**src/rtl/half_duplex_bus_ctrl.sv**
```systemverilog
// rtl/half_duplex_bus_ctrl.sv - strobed half-duplex write/read engine for the shared target bus.
// Optional macro SYNC2_EN: 2-flop pad_din synchronizer plus a 2-cycle WAIT before read capture.
module half_duplex_bus_ctrl #(
  parameter int DATA_W     = 8,
  parameter int SETUP_CYC  = 2,
  parameter int STROBE_CYC = 2,
  parameter int TURN_CYC   = 2
) (
  input  logic              clk,
  input  logic              rst_n,
  input  logic              req,
  input  logic              we,
  input  logic [DATA_W-1:0] wdata,
  output logic [DATA_W-1:0] rdata,
  output logic              busy,
  output logic              done,
  output logic [DATA_W-1:0] pad_dout,
  output logic              pad_oe,
  input  logic [DATA_W-1:0] pad_din,
  output logic              io_stb,
  output logic              io_rw
);

  localparam int MAX_SS  = (SETUP_CYC > STROBE_CYC) ? SETUP_CYC : STROBE_CYC;
  localparam int CNT_MAX = (MAX_SS > TURN_CYC) ? MAX_SS : TURN_CYC;
  // Counter holds (phase length - 1); at least 1 bit so the WAIT phase can count 2 cycles.
  localparam int CNT_W   = (CNT_MAX > 2) ? $clog2(CNT_MAX) : 1;

  localparam logic [CNT_W-1:0] SETUP_LOAD  = CNT_W'(SETUP_CYC - 1);
  localparam logic [CNT_W-1:0] STROBE_LOAD = CNT_W'(STROBE_CYC - 1);
  localparam logic [CNT_W-1:0] TURN_LOAD   = CNT_W'(TURN_CYC - 1);

  typedef enum logic [2:0] {
    S_IDLE,
    S_SETUP,
    S_STROBE,
    S_HOLD,
    S_TURN,
`ifdef SYNC2_EN
    S_WAIT,
`endif
    S_DONE
  } state_t;

  state_t            state_q;
  logic [CNT_W-1:0]  cnt_q;
  logic              we_q;
  logic [DATA_W-1:0] rdata_q;
  logic [DATA_W-1:0] pad_dout_q;
  logic              pad_oe_q;
  logic              io_stb_q;
  logic              io_rw_q;
  logic              busy_q;
  logic              done_q;

`ifdef SYNC2_EN
  logic [DATA_W-1:0] sync1_q;
  logic [DATA_W-1:0] sync2_q;

  always_ff @(posedge clk or negedge rst_n) begin
    if (!rst_n) begin
      sync1_q <= '0;
      sync2_q <= '0;
    end else begin
      sync1_q <= pad_din;
      sync2_q <= sync1_q;
    end
  end
`endif

  always_ff @(posedge clk or negedge rst_n) begin
    if (!rst_n) begin
      state_q    <= S_IDLE;
      cnt_q      <= '0;
      we_q       <= 1'b0;
      rdata_q    <= '0;
      pad_dout_q <= '0;
      pad_oe_q   <= 1'b0;
      io_stb_q   <= 1'b0;
      io_rw_q    <= 1'b0;
      busy_q     <= 1'b0;
      done_q     <= 1'b0;
    end else begin
      done_q <= 1'b0;
      case (state_q)
        S_IDLE: begin
          if (req) begin
            we_q    <= we;
            busy_q  <= 1'b1;
            io_rw_q <= ~we;
            if (we) begin
              pad_dout_q <= wdata;
              pad_oe_q   <= 1'b1;
              cnt_q      <= SETUP_LOAD;
              state_q    <= S_SETUP;
            end else begin
              cnt_q   <= TURN_LOAD;
              state_q <= S_TURN;
            end
          end
        end

        S_SETUP, S_TURN: begin
          if (cnt_q == '0) begin
            io_stb_q <= 1'b1;
            cnt_q    <= STROBE_LOAD;
            state_q  <= S_STROBE;
          end else begin
            cnt_q <= cnt_q - 1'b1;
          end
        end

        S_STROBE: begin
          if (cnt_q == '0) begin
            io_stb_q <= 1'b0;
            if (we_q) begin
              state_q <= S_HOLD;
            end else begin
`ifdef SYNC2_EN
              cnt_q   <= CNT_W'(1);
              state_q <= S_WAIT;
`else
              // pad_din is only looked at here, while the target still drives it.
              rdata_q <= pad_din;
              done_q  <= 1'b1;
              busy_q  <= 1'b0;
              state_q <= S_DONE;
`endif
            end
          end else begin
            cnt_q <= cnt_q - 1'b1;
          end
        end

        S_HOLD: begin
          pad_oe_q <= 1'b0;
          done_q   <= 1'b1;
          busy_q   <= 1'b0;
          state_q  <= S_DONE;
        end

`ifdef SYNC2_EN
        S_WAIT: begin
          if (cnt_q == '0) begin
            rdata_q <= sync2_q;
            done_q  <= 1'b1;
            busy_q  <= 1'b0;
            state_q <= S_DONE;
          end else begin
            cnt_q <= cnt_q - 1'b1;
          end
        end
`endif

        S_DONE: begin
          io_rw_q <= 1'b0;
          state_q <= S_IDLE;
        end

        default: begin
          pad_oe_q <= 1'b0;
          io_stb_q <= 1'b0;
          io_rw_q  <= 1'b0;
          busy_q   <= 1'b0;
          state_q  <= S_IDLE;
        end
      endcase
    end
  end

  assign rdata    = rdata_q;
  assign busy     = busy_q;
  assign done     = done_q;
  assign pad_dout = pad_dout_q;
  assign pad_oe   = pad_oe_q;
  assign io_stb   = io_stb_q;
  assign io_rw    = io_rw_q;

endmodule

```
**config.mk**
```make
export PLATFORM = ihp-sg13g2
export DESIGN_NAME = half_duplex_bus_ctrl
export DESIGN_NICKNAME = d
export VERILOG_FILES = /design/src/rtl/half_duplex_bus_ctrl.sv
export SDC_FILE = /design/constraint.sdc
export NUM_CORES = 1
export LEC_CHECK = 0
export ABC_AREA = 1
export BUFFER_PORTS_ARGS = -buffer_cell sg13g2_buf_2
export CORE_AREA = 30 30 100 103
export DETAILED_ROUTE_END_ITERATION = 16
export DIE_AREA = 0 0 130 133
export GPL_TIMING_DRIVEN = 0
export PLACE_DENSITY = 0.73
export SYNTH_ARGS = -nofsm -noshare
export SYNTH_HDL_FRONTEND = slang
export SYNTH_SLANG_ARGS = --single-unit
```
**constraint.sdc**
```tcl
create_clock -name clk -period 1.1 [get_ports clk]
set_clock_uncertainty 0.2 [all_clocks]
set_input_delay 0.22 -clock clk [delete_from_list [all_inputs] [get_ports clk]]
set_output_delay 0.22 -clock clk [all_outputs]
set_load 0.005 [all_outputs]
```
## Word-level counts from Yosys, hierarchy flattened

Cells that the tools add are included.

- Register bits after elaboration: 26

- Add/subtract/negate cells: 1
- Equality and inequality tests: 10
- Muxes and demuxes: 24
- Bitwise logic cells: 7
- Reductions and logical operators: 16

Operator list:

| operator | number |
|---|---|
| two-way mux 3 bit | 5 |
| AND reduction 3 bit | 5 |
| two-way mux 1 bit | 12 |
| case mux 3 bit (4 select lines) | 1 |
| inequality test 2 bit, second input constant | 5 |
| case mux 1 bit (3 select lines) | 3 |
| OR reduction 4 bit | 2 |
| inverter 1 bit | 7 |
| == test 3 x 2 -> 1 bit, second input constant | 2 |
| == test 3 bit, second input constant | 2 |
| case mux 1 bit (2 select lines) | 3 |
| AND reduction 2 bit | 3 |
| OR reduction 3 bit | 2 |
| AND reduction 4 bit | 1 |
| == test 3 x 1 -> 1 bit, second input constant | 1 |
| logical NOT 3 bit | 1 |
| nonzero test 3 bit | 1 |
| OR reduction 2 bit | 1 |
| subtractor 1 bit, second input constant | 1 |

## Longest topological paths before layout

Gate-level depths: netlist of the first run.

- Depth after elaboration: 4
- Mapped depth: 8
- Mapped depth without buffers: 8

## Worst setup path before layout of the first run

No wires, ideal clock.

- Kind: reg2reg
- Start point: register state_q[0]
- End point: register pad_dout_q[0] (netlist: pad_dout[0])
- Arrival time: 0.746 ns
- Data required time: 0.782 ns
- Setup slack: 0.036 ns
- Cell stages (with the launch flop): 7
- Buffers on the path: 1
- Clock period less this slack: 1.064 ns
- Cells stage by stage: dfrbpq_1 nor2_2 nand2_2 nor2b_2 nand2_2 buf_8 mux2_1

- Longest elaborated chain between the ends: 2

Ends and longest elaborated chain:

| element | RTL line | source |
|---|---|---|
| start, declared | 45 | `state_t state_q;` |
| start signal, assigned | 73 | `state_q <= S_IDLE;` |
| start signal, assigned | 95 | `state_q <= S_SETUP;` |
| start signal, assigned | 98 | `state_q <= S_TURN;` |
| logical NOT 3 bit | 85 | `case (state_q)` |
| AND reduction 3 bit (no source line) | -- |  |
| end signal, assigned | 92 | `pad_dout_q <= wdata;` |
| end, declared | 49 | `logic [DATA_W-1:0] pad_dout_q;` |

Every way passes these cells.
A chain may end at the register's enable or synchronous reset.

## Worst setup path after layout of the first run

- Start point: register state_q[2]
- End point: register io_stb_q (netlist: io_stb)

- Longest elaborated chain between the ends: 4
- Elaborated cells on any way between the ends: 13
- Classes of those cells: eq/ne (7); mux (1); bitwise (1); reduce/logical (4)

Ends and longest elaborated chain:

| element | RTL line | source |
|---|---|---|
| == test 3 x 1 -> 1 bit (tied with other cells) | 85 |  |
| OR reduction 2 bit or OR reduction 3 bit (tied branches) | -- |  |
| inequality test 2 bit (no source line) or inverter 1 bit (tied branches) | -- |  |
| AND reduction 3 bit (no source line) | -- |  |
| end signal, assigned | 79 | `io_stb_q <= 1'b0;` |
| end signal, assigned | 105 | `io_stb_q <= 1'b1;` |
| end signal, assigned | 115 | `io_stb_q <= 1'b0;` |
| end, declared | 51 | `logic io_stb_q;` |

Several ways; a longest one is shown, not always the timed one.

==> results of run 1 <==
Yosys cell counts:
library cell	count
nand2_2	4
nor3_1	3
a21oi_1	2
nor2b_1	2
nor2_1	9
mux2_1	16
buf_4	1
nand3_1	6
inv_2	1
nand2b_1	1
nor2b_2	1
nor2_2	2
o21ai_1	6
nand2_1	17
buf_8	1
inv_1	7
dfrbpq_1	26
critical path: cells and delay by family, from the launching register on:
family	cells	cell delay, ps
buf+inv	2	190
simple gates	7	400
flops	1	220
sequential cells by signal (all words and copies together), names as in the netlist:
register / count
busy: 1
cnt_q: 1
done: 1
io_rw: 1
io_stb: 1
pad_dout: 8
pad_oe: 1
rdata: 8
state_q: 3
we_q: 1
metal layers:
metal / track usage, % / up-vias / wire (um)
Metal1: - / 507 / -
Metal5: 0 / - / 0
Metal4: 0 / 0 / 40
Metal2: 9.883 / 437 / 2816
Metal3: 5.773 / 12 / 2065
power breakdown:
group          internal [mW]  switching [mW]
clock                  0.174           0.205
combinational          0.747           0.640
sequential              1.90           0.156
worst paths after layout:
path	end
worst min-delay path	rdata[6]$_DFFE_PN0P_
max in group asynchronous	pad_dout[2]$_DFFE_PN0P_
worst max-delay path	io_stb$_DFFE_PN0P_
worst max register to register	io_stb$_DFFE_PN0P_
min in group asynchronous	we_q$_DFFE_PN0P_
worst min register to register	io_stb$_DFFE_PN0P_
repair_timing:
| item | CTS | global route |
|---|---|---|
| endpoints found under the setup margin | 34 | 23 |
| hold endpoints to repair | 0 | 2 |
| gates resized for setup | 17 | 11 |
| pin swaps | 6 | 7 |
| setup buffers | 12 | 5 |
| hold buffers | 0 | 2 |
final cells by class:
type	count	share of cell area [%]
Sequential cell	26	44.48
Multi-Input combinational cell	69	26.94
Timing Repair Buffer	65	23.41
Clock buffer	5	2.524
Inverter	8	1.767
Buffer	1	0.5047
Clock inverter	2	0.3785
kinds of logic after synthesis:
| family | synth area share [%] |
|---|---|
| multiplexers | 13.85 |
| flip-flops | 60.78 |
| buffers and inverters | 3.983 |
| AND/OR/NAND/NOR | 17.92 |
| AO/OA/AOI/OAI | 3.463 |
layout by cell type, fill, tap and decap left out, types with 3 or more instances in the layout:
| cell | instances |
|---|---|
| buf_2 | 44 |
| dfrbpq_1 | 23 |
| mux2_1 | 16 |
| buf_1 | 14 |
| nand2_1 | 13 |
| nand2_2 | 8 |
| inv_1 | 8 |
| nor2_2 | 6 |
| nand3_1 | 6 |
| buf_4 | 6 |
| o21ai_1 | 6 |
| nor2_1 | 5 |
| buf_8 | 4 |
| dfrbpq_2 | 3 |
through the flow:
step                hold slack (ps)  TNS (ps)  total power [mW]  std cells  utilization, %
CTS                           4.360    -12.91             3.702        169           54.52
detailed placement            78.80     -6179             3.180        151           50.05
floorplan                     72.55         0             2.680        105               -
global route                 0.4171    -955.2             4.020        176           57.53
global placement              78.10    -761.9             3.132        145           49.18
finish                        11.54    -23.97             3.823        176           57.53
==> impl_metrics.toml, run 1 <==
[synth]
synth_area_um2 = 2096
synth_fp_nets = 125
synth_area_per_cell_um2 = 19.96
yosysSeqAreaShare_pct = 60.78
synthCells = 105
synth_warnings = 1
yosys-top-cells-area = "dfrbpq_1, mux2_1, nand2_1"
synth_cell_types = 17
netlist.area_leader.share_pct = 60.78
yosys.area.top_type = "dfrbpq_1"
ys_ff_latch = 26

[sta]
period_needed_ps = 1116
timing.final.crit_share_pct = 101.4
fanout_violations = 0
finalSetupViolCount = 3
timing.final.ws_setup_ps = -15.62
finalMaxSlewViolations = 0
hold_viol = 0
rsz0062_at_grt = "yes"
relSlewSlack_pct = 90.56
fmax_mhz = 896.4
worst_pin_slew_ps = 236.7

[clock_network]
clock_latency_ps = 200
cts_tree = "built"
path_clk_slew_ps = 50
cts_buffers = 5
cts_sinks = 26
h-tree-depth = 2
cts_buffer_depth = 2
clock-root-buffer = "buf_4"

[die]
die_h_um = 133
tap-cell-count = 0
io_pins = 41
core_region_area_um2 = 4999
rows = 19
die-area_um2 = 17290
dieWidth_um = 130
start_util_pct = 41.92

[setup_path]
path_max_fanout = 5
startpoint = "state_q[2]$_DFFE_PN0P_"
worst_path_max_delay_cell = "dfrbpq_2"
crit_top_cell = "nand2_1"
end_kind = "register"
crit_arrival_ps = 1000
critical_path.cell_chain = "buf_8 > nor2_2 > buf_2 > nand2_2 > nand3_1 > nor2b_1 > nand2_1 > nand2_1 > nand2_1"
r2r_cells = 9
crit_required_ps = 990
crit_type = "reg -> reg"
rrSetupSlack_ps = -20
reg2reg_from = "state_q[2]$_DFFE_PN0P_"
worst_setup_path_start_kind = "register"
max_stage_delay_ps = 220

[cells_and_area]
nets = 196
multi_input_area_um2 = 774.7
diodes = 0
seq_area_um2 = 1279
nFillCells = 273
area_delta_synth_final_pct = 37.23
drive_above_1_share_pct = 43.18
final_area_um2 = 2876

[global_route]
antenna_found_initial = 0
grtUsageTotal_pct = 3.782
grt_pass1_wl_mm = 6.825
grt_pass1_vias = 943
grt_overflow = 0
grt_max_degree = 9

[drt]
drt_iter0_drc = 47
firstDrtPassIters = 4
via_per_inst = 5.432
drt-total-wl_mm = 4.922
antenna_left = 0
drc = 0
wl_per_cell_um = 27.97
vias = 956

[run]
maxCapViolCount = 0

[min_path]
hp-start = "pad_din[6]"
min_path_cells = 2
hp-class = "in -> reg"

[placement]
dp_hpwl_mm = 3.771
placed_area_um2 = 2502
numPortBuffers = 40
gp_congestion = 0.5130
dp_slack_ps = -275.2

[power_and_ir_drop]
irDropWorstVdd_v = 0.005933
cellPowerDensity_nw_per_um2 = 1329
p_leak_nw = 152.8

[run_status]
status = "finished, violations left"
violations = "setup timing"
(Power assumes the default switching activity.)
==> run 2, diff against run 1 <==
--- a/config.mk
+++ b/config.mk
@@ -5,13 +5,12 @@
 export SDC_FILE = /design/constraint.sdc
 export NUM_CORES = 1
 export LEC_CHECK = 0
-export ABC_AREA = 1
 export BUFFER_PORTS_ARGS = -buffer_cell sg13g2_buf_2
 export CORE_AREA = 30 30 100 103
 export DETAILED_ROUTE_END_ITERATION = 16
 export DIE_AREA = 0 0 130 133
 export GPL_TIMING_DRIVEN = 0
-export PLACE_DENSITY = 0.73
+export PLACE_DENSITY = 0.75
 export SYNTH_ARGS = -nofsm -noshare
 export SYNTH_HDL_FRONTEND = slang
 export SYNTH_SLANG_ARGS = --single-unit
==> run 2 against run 1 <==
Effect of this change:
- largest power group unchanged
- highest routed layer unchanged
- final area down 2.1%
- synthesized cell count down 0.95%
- hold slack better by 3.8 ps
- the run now ends clean
==> impl_metrics.toml, run 2 <==
[drt]
vias = 974
via_per_inst = 5.867
wl_per_cell_um = 29.74
drt-total-wl_mm = 4.937
antenna_left = 0
drc = 0
firstDrtPassIters = 4
drt_iter0_drc = 46

[setup_path]
worst_path_max_delay_cell = "dfrbpq_2"
rrSetupSlack_ps = 2
crit_required_ps = 970
max_stage_delay_ps = 200
path_max_fanout = 2
end_kind = "register"
crit_arrival_ps = 970
critical_path.cell_chain = "buf_1 > nor2_2 > nand4_1 > buf_4 > buf_8 > mux2_1"
crit_type = "reg -> reg"
worst_setup_path_start_kind = "register"

[power_and_ir_drop]
p_clk_share_pct = 9.7
p_int_mw = 2.886
p_leak_nw = 157.1
pwr-share-seq_pct = 54.3
switchingPower_mw = 0.9842
cellPowerDensity_nw_per_um2 = 1375
irDropWorstVdd_v = 0.006525
pwr-share-comb_pct = 36.1
power_mw = 3.870
p_sw_share_pct = 25.43

[synth]
synth_cell_types = 24
synth_area_um2 = 2174
netlist.area_leader.share_pct = 58.60
synth_warnings = 1
synth_most_common_cell = "dfrbpq_1"
synthCells = 104
synth_ff_type = "dfrbpq_1"
ys_ff_latch = 26
synth_area_per_cell_um2 = 20.90
yosysSeqAreaShare_pct = 58.60
yosys-top-cells-area = "dfrbpq_1, mux2_1, o21ai_1"
yosys.area.top_type = "dfrbpq_1"
synthTopCellsByCount = "dfrbpq_1, mux2_1, o21ai_1, a21oi_1, inv_1"
synth_fp_nets = 124

[cells_and_area]
mostFrequentLayoutCell = "buf_2"
utilization_pct = 56.30
drive_above_1_share_pct = 37.95
diodes = 0
nets = 186
final_cell_count_no_fill = 166
area_delta_synth_final_pct = 29.47
layout_common_cells = "buf_2, dfrbpq_1, mux2_1"

[die]
start_util_pct = 43.48
dieWidth_um = 130
io_pins = 41
die-area_um2 = 17290
tap-cell-count = 0
die_h_um = 133
rows = 19
core_region_area_um2 = 4999

[clock_network]
cts_sinks = 26
cts_tree = "built"
cts_buffers = 5
cts_buffer_depth = 2
path_clk_slew_ps = 50
clock_latency_ps = 200
h-tree-depth = 2
clock-root-buffer = "buf_4"

[sta]
finalMaxSlewViolations = 0
timing.final.crit_share_pct = 99.85
fanout_violations = 0
worst_pin_slew_ps = 228.3
fmax_mhz = 910.4
rsz0062_at_grt = "yes"
finalSetupViolCount = 0
relSlewSlack_pct = 90.90
period_needed_ps = 1098
hold_viol = 0

[global_route]
grt_max_degree = 9
grt_pass1_wl_mm = 7.408
grt_overflow = 0
antenna_found_initial = 0
grtUsageTotal_pct = 3.932
grt_pass1_vias = 1004

[placement]
dp_cells = 153
numPortBuffers = 40
gp_congestion = 0.5665
dp_hpwl_mm = 3.814

[run]
maxCapViolCount = 0

[min_path]
hp-class = "in -> reg"

[run_status]
status = "finished clean"
## run 2: worst max-delay path, delay by kind of cell (launching register included)
| kind | cells | cell delay (ps) |
|---|---|---|
| buffers and inverters | 3 | 270 |
| DFF | 1 | 200 |
| and+or+nand+nor | 2 | 180 |
| muxes | 1 | 130 |
## run 2: layer usage
| layer | routed length (um) | global-route usage, % | vias up |
|---|---|---|---|
| Metal1 | - | - | 505 |
| Metal2 | 2665 | 9.803 | 455 |
| Metal3 | 2221 | 6.354 | 14 |
| Metal4 | 50 | 0 | 0 |
| Metal5 | 0 | 0 | - |
## run 2: final cells by class
type | count | area [um^2]
clock inverter | 2 | 10.89
timing repair buffer | 57 | 569.7
buffer | 4 | 70.76
multi-input combinational | 66 | 774.7
clock buffer | 5 | 72.58
fill | 266 | 2185
sequential | 26 | 1279
inverter | 6 | 36.29
## run 2: stage by stage
step,instance area (um^2),hold WS [ps],setup WS [ps],setup TNS (ps)
after floorplan,2174,84.13,54.54,0
after CTS,2890,8.842,-31.88,-251.7
after detailed placement,2602,101.0,-375.4,-6673
after global routing,2814,0.6296,-44.88,-428.1
final,2814,15.37,1.620,0
after global placement,2537,92.36,-14.83,-148.9
## run 2: kinds of logic after synthesis
logic type / after synthesis / share of synthesized area [%]
mux: 18 / 15.03
buf+inv: 12 / 5.760
flops: 26 / 58.60
simple gates: 30 / 12.77
compound gates: 18 / 7.843
## run 2: power by group through the flow
stage               combinational (mW)  sequential [mW]  clock [mW]
global placement                  1.22             2.07           0
detailed placement                1.29             2.09           0
floorplan                        0.745             2.08           0
finish                            1.40             2.10       0.374
global route                      1.52             2.14       0.422
CTS                               1.52             2.10       0.383
## run 2: worst paths after layout
| check | start | end | cells past startpoint |
|---|---|---|---|
| worst min-delay path | pad_din[1] | rdata[1]$_DFFE_PN0P_ | 2 |
| worst min register to register | pad_oe$_DFFE_PN0P_ | pad_oe$_DFFE_PN0P_ | 2 |
| worst max register to register | state_q[1]$_DFFE_PN0P_ | pad_dout[3]$_DFFE_PN0P_ | 6 |
| worst max-delay path | state_q[1]$_DFFE_PN0P_ | pad_dout[3]$_DFFE_PN0P_ | 6 |
| min in group asynchronous | rst_n | we_q$_DFFE_PN0P_ | 2 |
| max in group asynchronous | rst_n | rdata[5]$_DFFE_PN0P_ | 4 |
## run 2: timing repair
item	in CTS	in global routing
gates resized for setup	26	2
setup buffers	10	2
setup endpoints to repair	31	23
hold buffers	0	0
pin swaps	3	2
==> run 3, diff against run 2 <==
--- a/config.mk
+++ b/config.mk
@@ -7,10 +7,12 @@
 export LEC_CHECK = 0
 export BUFFER_PORTS_ARGS = -buffer_cell sg13g2_buf_2
 export CORE_AREA = 30 30 100 103
+export CTS_CLUSTER_SIZE = 4
 export DETAILED_ROUTE_END_ITERATION = 16
 export DIE_AREA = 0 0 130 133
 export GPL_TIMING_DRIVEN = 0
 export PLACE_DENSITY = 0.75
+export RECOVER_POWER = 50
 export SYNTH_ARGS = -nofsm -noshare
 export SYNTH_HDL_FRONTEND = slang
 export SYNTH_SLANG_ARGS = --single-unit
==> run 3 against run 2 <==
Effect of this change:
- fmax hardly changed
- first-iteration DRC count is 13% higher
- final cell count stayed put
- count of clock-buffer cells in the layout is the same
- clock power hardly changed
- critical path type unchanged
- hold slack barely moved
- sequential share of layout area up 0.29 points
==> impl_metrics.toml, run 3 (synthesis gave the netlist of run 2 again) <==
[global_route]
gr-max-usage-layer = "Metal2"
grt_pass1_wl_mm = 7.408
grt_overflow = 0
metal3_usage_pct = 6.354
antenna_found_initial = 0
grt_pass1_vias = 1004
grtUsageTotal_pct = 3.932
grt_max_degree = 9
use_metal4_pct = 0
grtUsagemetal2_pct = 9.803

[drt]
via_per_inst = 5.892
firstDrtPassIters = 4
wl_per_cell_um = 29.58
drc = 0
antenna_left = 0
drt_iter0_drc = 52
drt-total-wl_mm = 4.911
vias = 978

[clock_network]
h-tree-depth = 2
cts_sinks = 26
path_clk_slew_ps = 50
cts_buffer_depth = 2
cts_buffers = 5
clock_latency_ps = 200
cts_tree = "built"
clock-root-buffer = "buf_4"

[die]
tap-cell-count = 0
io_pins = 41
start_util_pct = 43.48
dieWidth_um = 130
die-area_um2 = 17290
core_region_area_um2 = 4999
rows = 19
die_h_um = 133

[sta]
timing.final.crit_share_pct = 99.85
whs_ps = 15.41
finalMaxSlewViolations = 0
rsz0062_at_grt = "yes"
period_needed_ps = 1098
fanout_violations = 0
worst_pin_slew_ps = 228.3
fmax_mhz = 910.5
relSlewSlack_pct = 90.90
finalSetupViolCount = 0
timing.final.ws_setup_ps = 1.703
hold_viol = 0

[placement]
placed_area_um2 = 2602
numPortBuffers = 40
gp_congestion = 0.5665
dp_slack_ps = -375.4
dp_hpwl_mm = 3.814
dp_cells = 153

[cells_and_area]
area_delta_synth_final_pct = 28.63
final_cell_count_no_fill = 166
final_area_um2 = 2796
layout_common_cells = "buf_2, dfrbpq_1, buf_1"
diodes = 0
mostFrequentLayoutCell = "buf_2"
nets = 186
drive_above_1_share_pct = 31.93

[power_and_ir_drop]
pwr-share-seq_pct = 54.7
p_clk_share_pct = 9.8
irDropWorstVdd_v = 0.006520
power_mw = 3.832
p_sw_share_pct = 25.53
p_int_mw = 2.854
p_leak_nw = 156.4
cellPowerDensity_nw_per_um2 = 1371
switchingPower_mw = 0.9784
pwr-share-comb_pct = 35.5

[min_path]
hp-class = "in -> reg"
min_path_cells = 2

[setup_path]
max_stage_delay_ps = 200
path_depth = 6
crit_buf_inv = 3
end_kind = "register"
path_max_fanout = 2
crit_family = "buffers and inverters"
worst_setup_path_start_kind = "register"
crit_required_ps = 970
worst_path_max_delay_cell = "dfrbpq_2"
critical_path.cell_chain = "buf_1 > nor2_2 > nand4_1 > buf_4 > buf_8 > mux2_1"
crit_arrival_ps = 970
crit_type = "reg -> reg"
r2r_cells = 6

[run]
maxCapViolCount = 0

[run_status]
status = "finished clean"
-- run 3: cell count changes in the layout (fill, tap and decap cells not counted) --
cell,change
buf_1,+10
buf_2,-10
-- run 3: power by group through the flow --
stage | Clock, mW | Sequential [mW] | Combinational [mW]
3_3_place_gp | 0 | 2.07 | 1.22
5_1_grt | 0.422 | 2.14 | 1.48
2_1_floorplan | 0 | 2.08 | 0.745
6_report | 0.374 | 2.10 | 1.36
3_5_place_dp | 0 | 2.09 | 1.29
4_1_cts | 0.383 | 2.10 | 1.52
-- run 3: final cells by class --
class | count | area, um^2
clock buffer | 5 | 72.58
multi-input combinational | 66 | 774.7
clock inverter | 2 | 10.89
fill | 273 | 2203
inverter | 6 | 36.29
timing repair buffer | 57 | 551.6
sequential | 26 | 1279
buffer | 4 | 70.76
-- run 3: what timing repair did --
item,4_1_cts,5_1_grt
gates resized for setup,26,2
setup buffers,10,2
endpoints found under the setup margin,31,23
pin swaps,3,2
hold buffers,0,0
-- run 3: stage by stage --
| step | utilization [%] | TNS, ps |
|---|---|---|
| floorplan | - | 0 |
| global placement | 50.74 | -148.9 |
| detailed placement | 52.05 | -6673 |
| CTS | 57.82 | -251.7 |
| global route | 55.93 | -428.0 |
| finish | 55.93 | 0 |
-- run 3: metal layers --
metal | wire length, um | vias up
Metal5 | 0 | -
Metal4 | 44 | 0
Metal3 | 2209 | 14
Metal2 | 2657 | 459
Metal1 | - | 505
-- run 3: path summary, 6_finish.rpt --
check	endpoint	start	slack, ps
worst max-delay path	pad_dout[3]$_DFFE_PN0P_	state_q[1]$_DFFE_PN0P_	2
worst min-delay path	pad_dout[6]$_DFFE_PN0P_	wdata[6]	20
worst max register to register	pad_dout[3]$_DFFE_PN0P_	state_q[1]$_DFFE_PN0P_	2
worst min register to register	pad_oe$_DFFE_PN0P_	pad_oe$_DFFE_PN0P_	110
max in group asynchronous	rdata[5]$_DFFE_PN0P_	rst_n	100
min in group asynchronous	we_q$_DFFE_PN0P_	rst_n	140
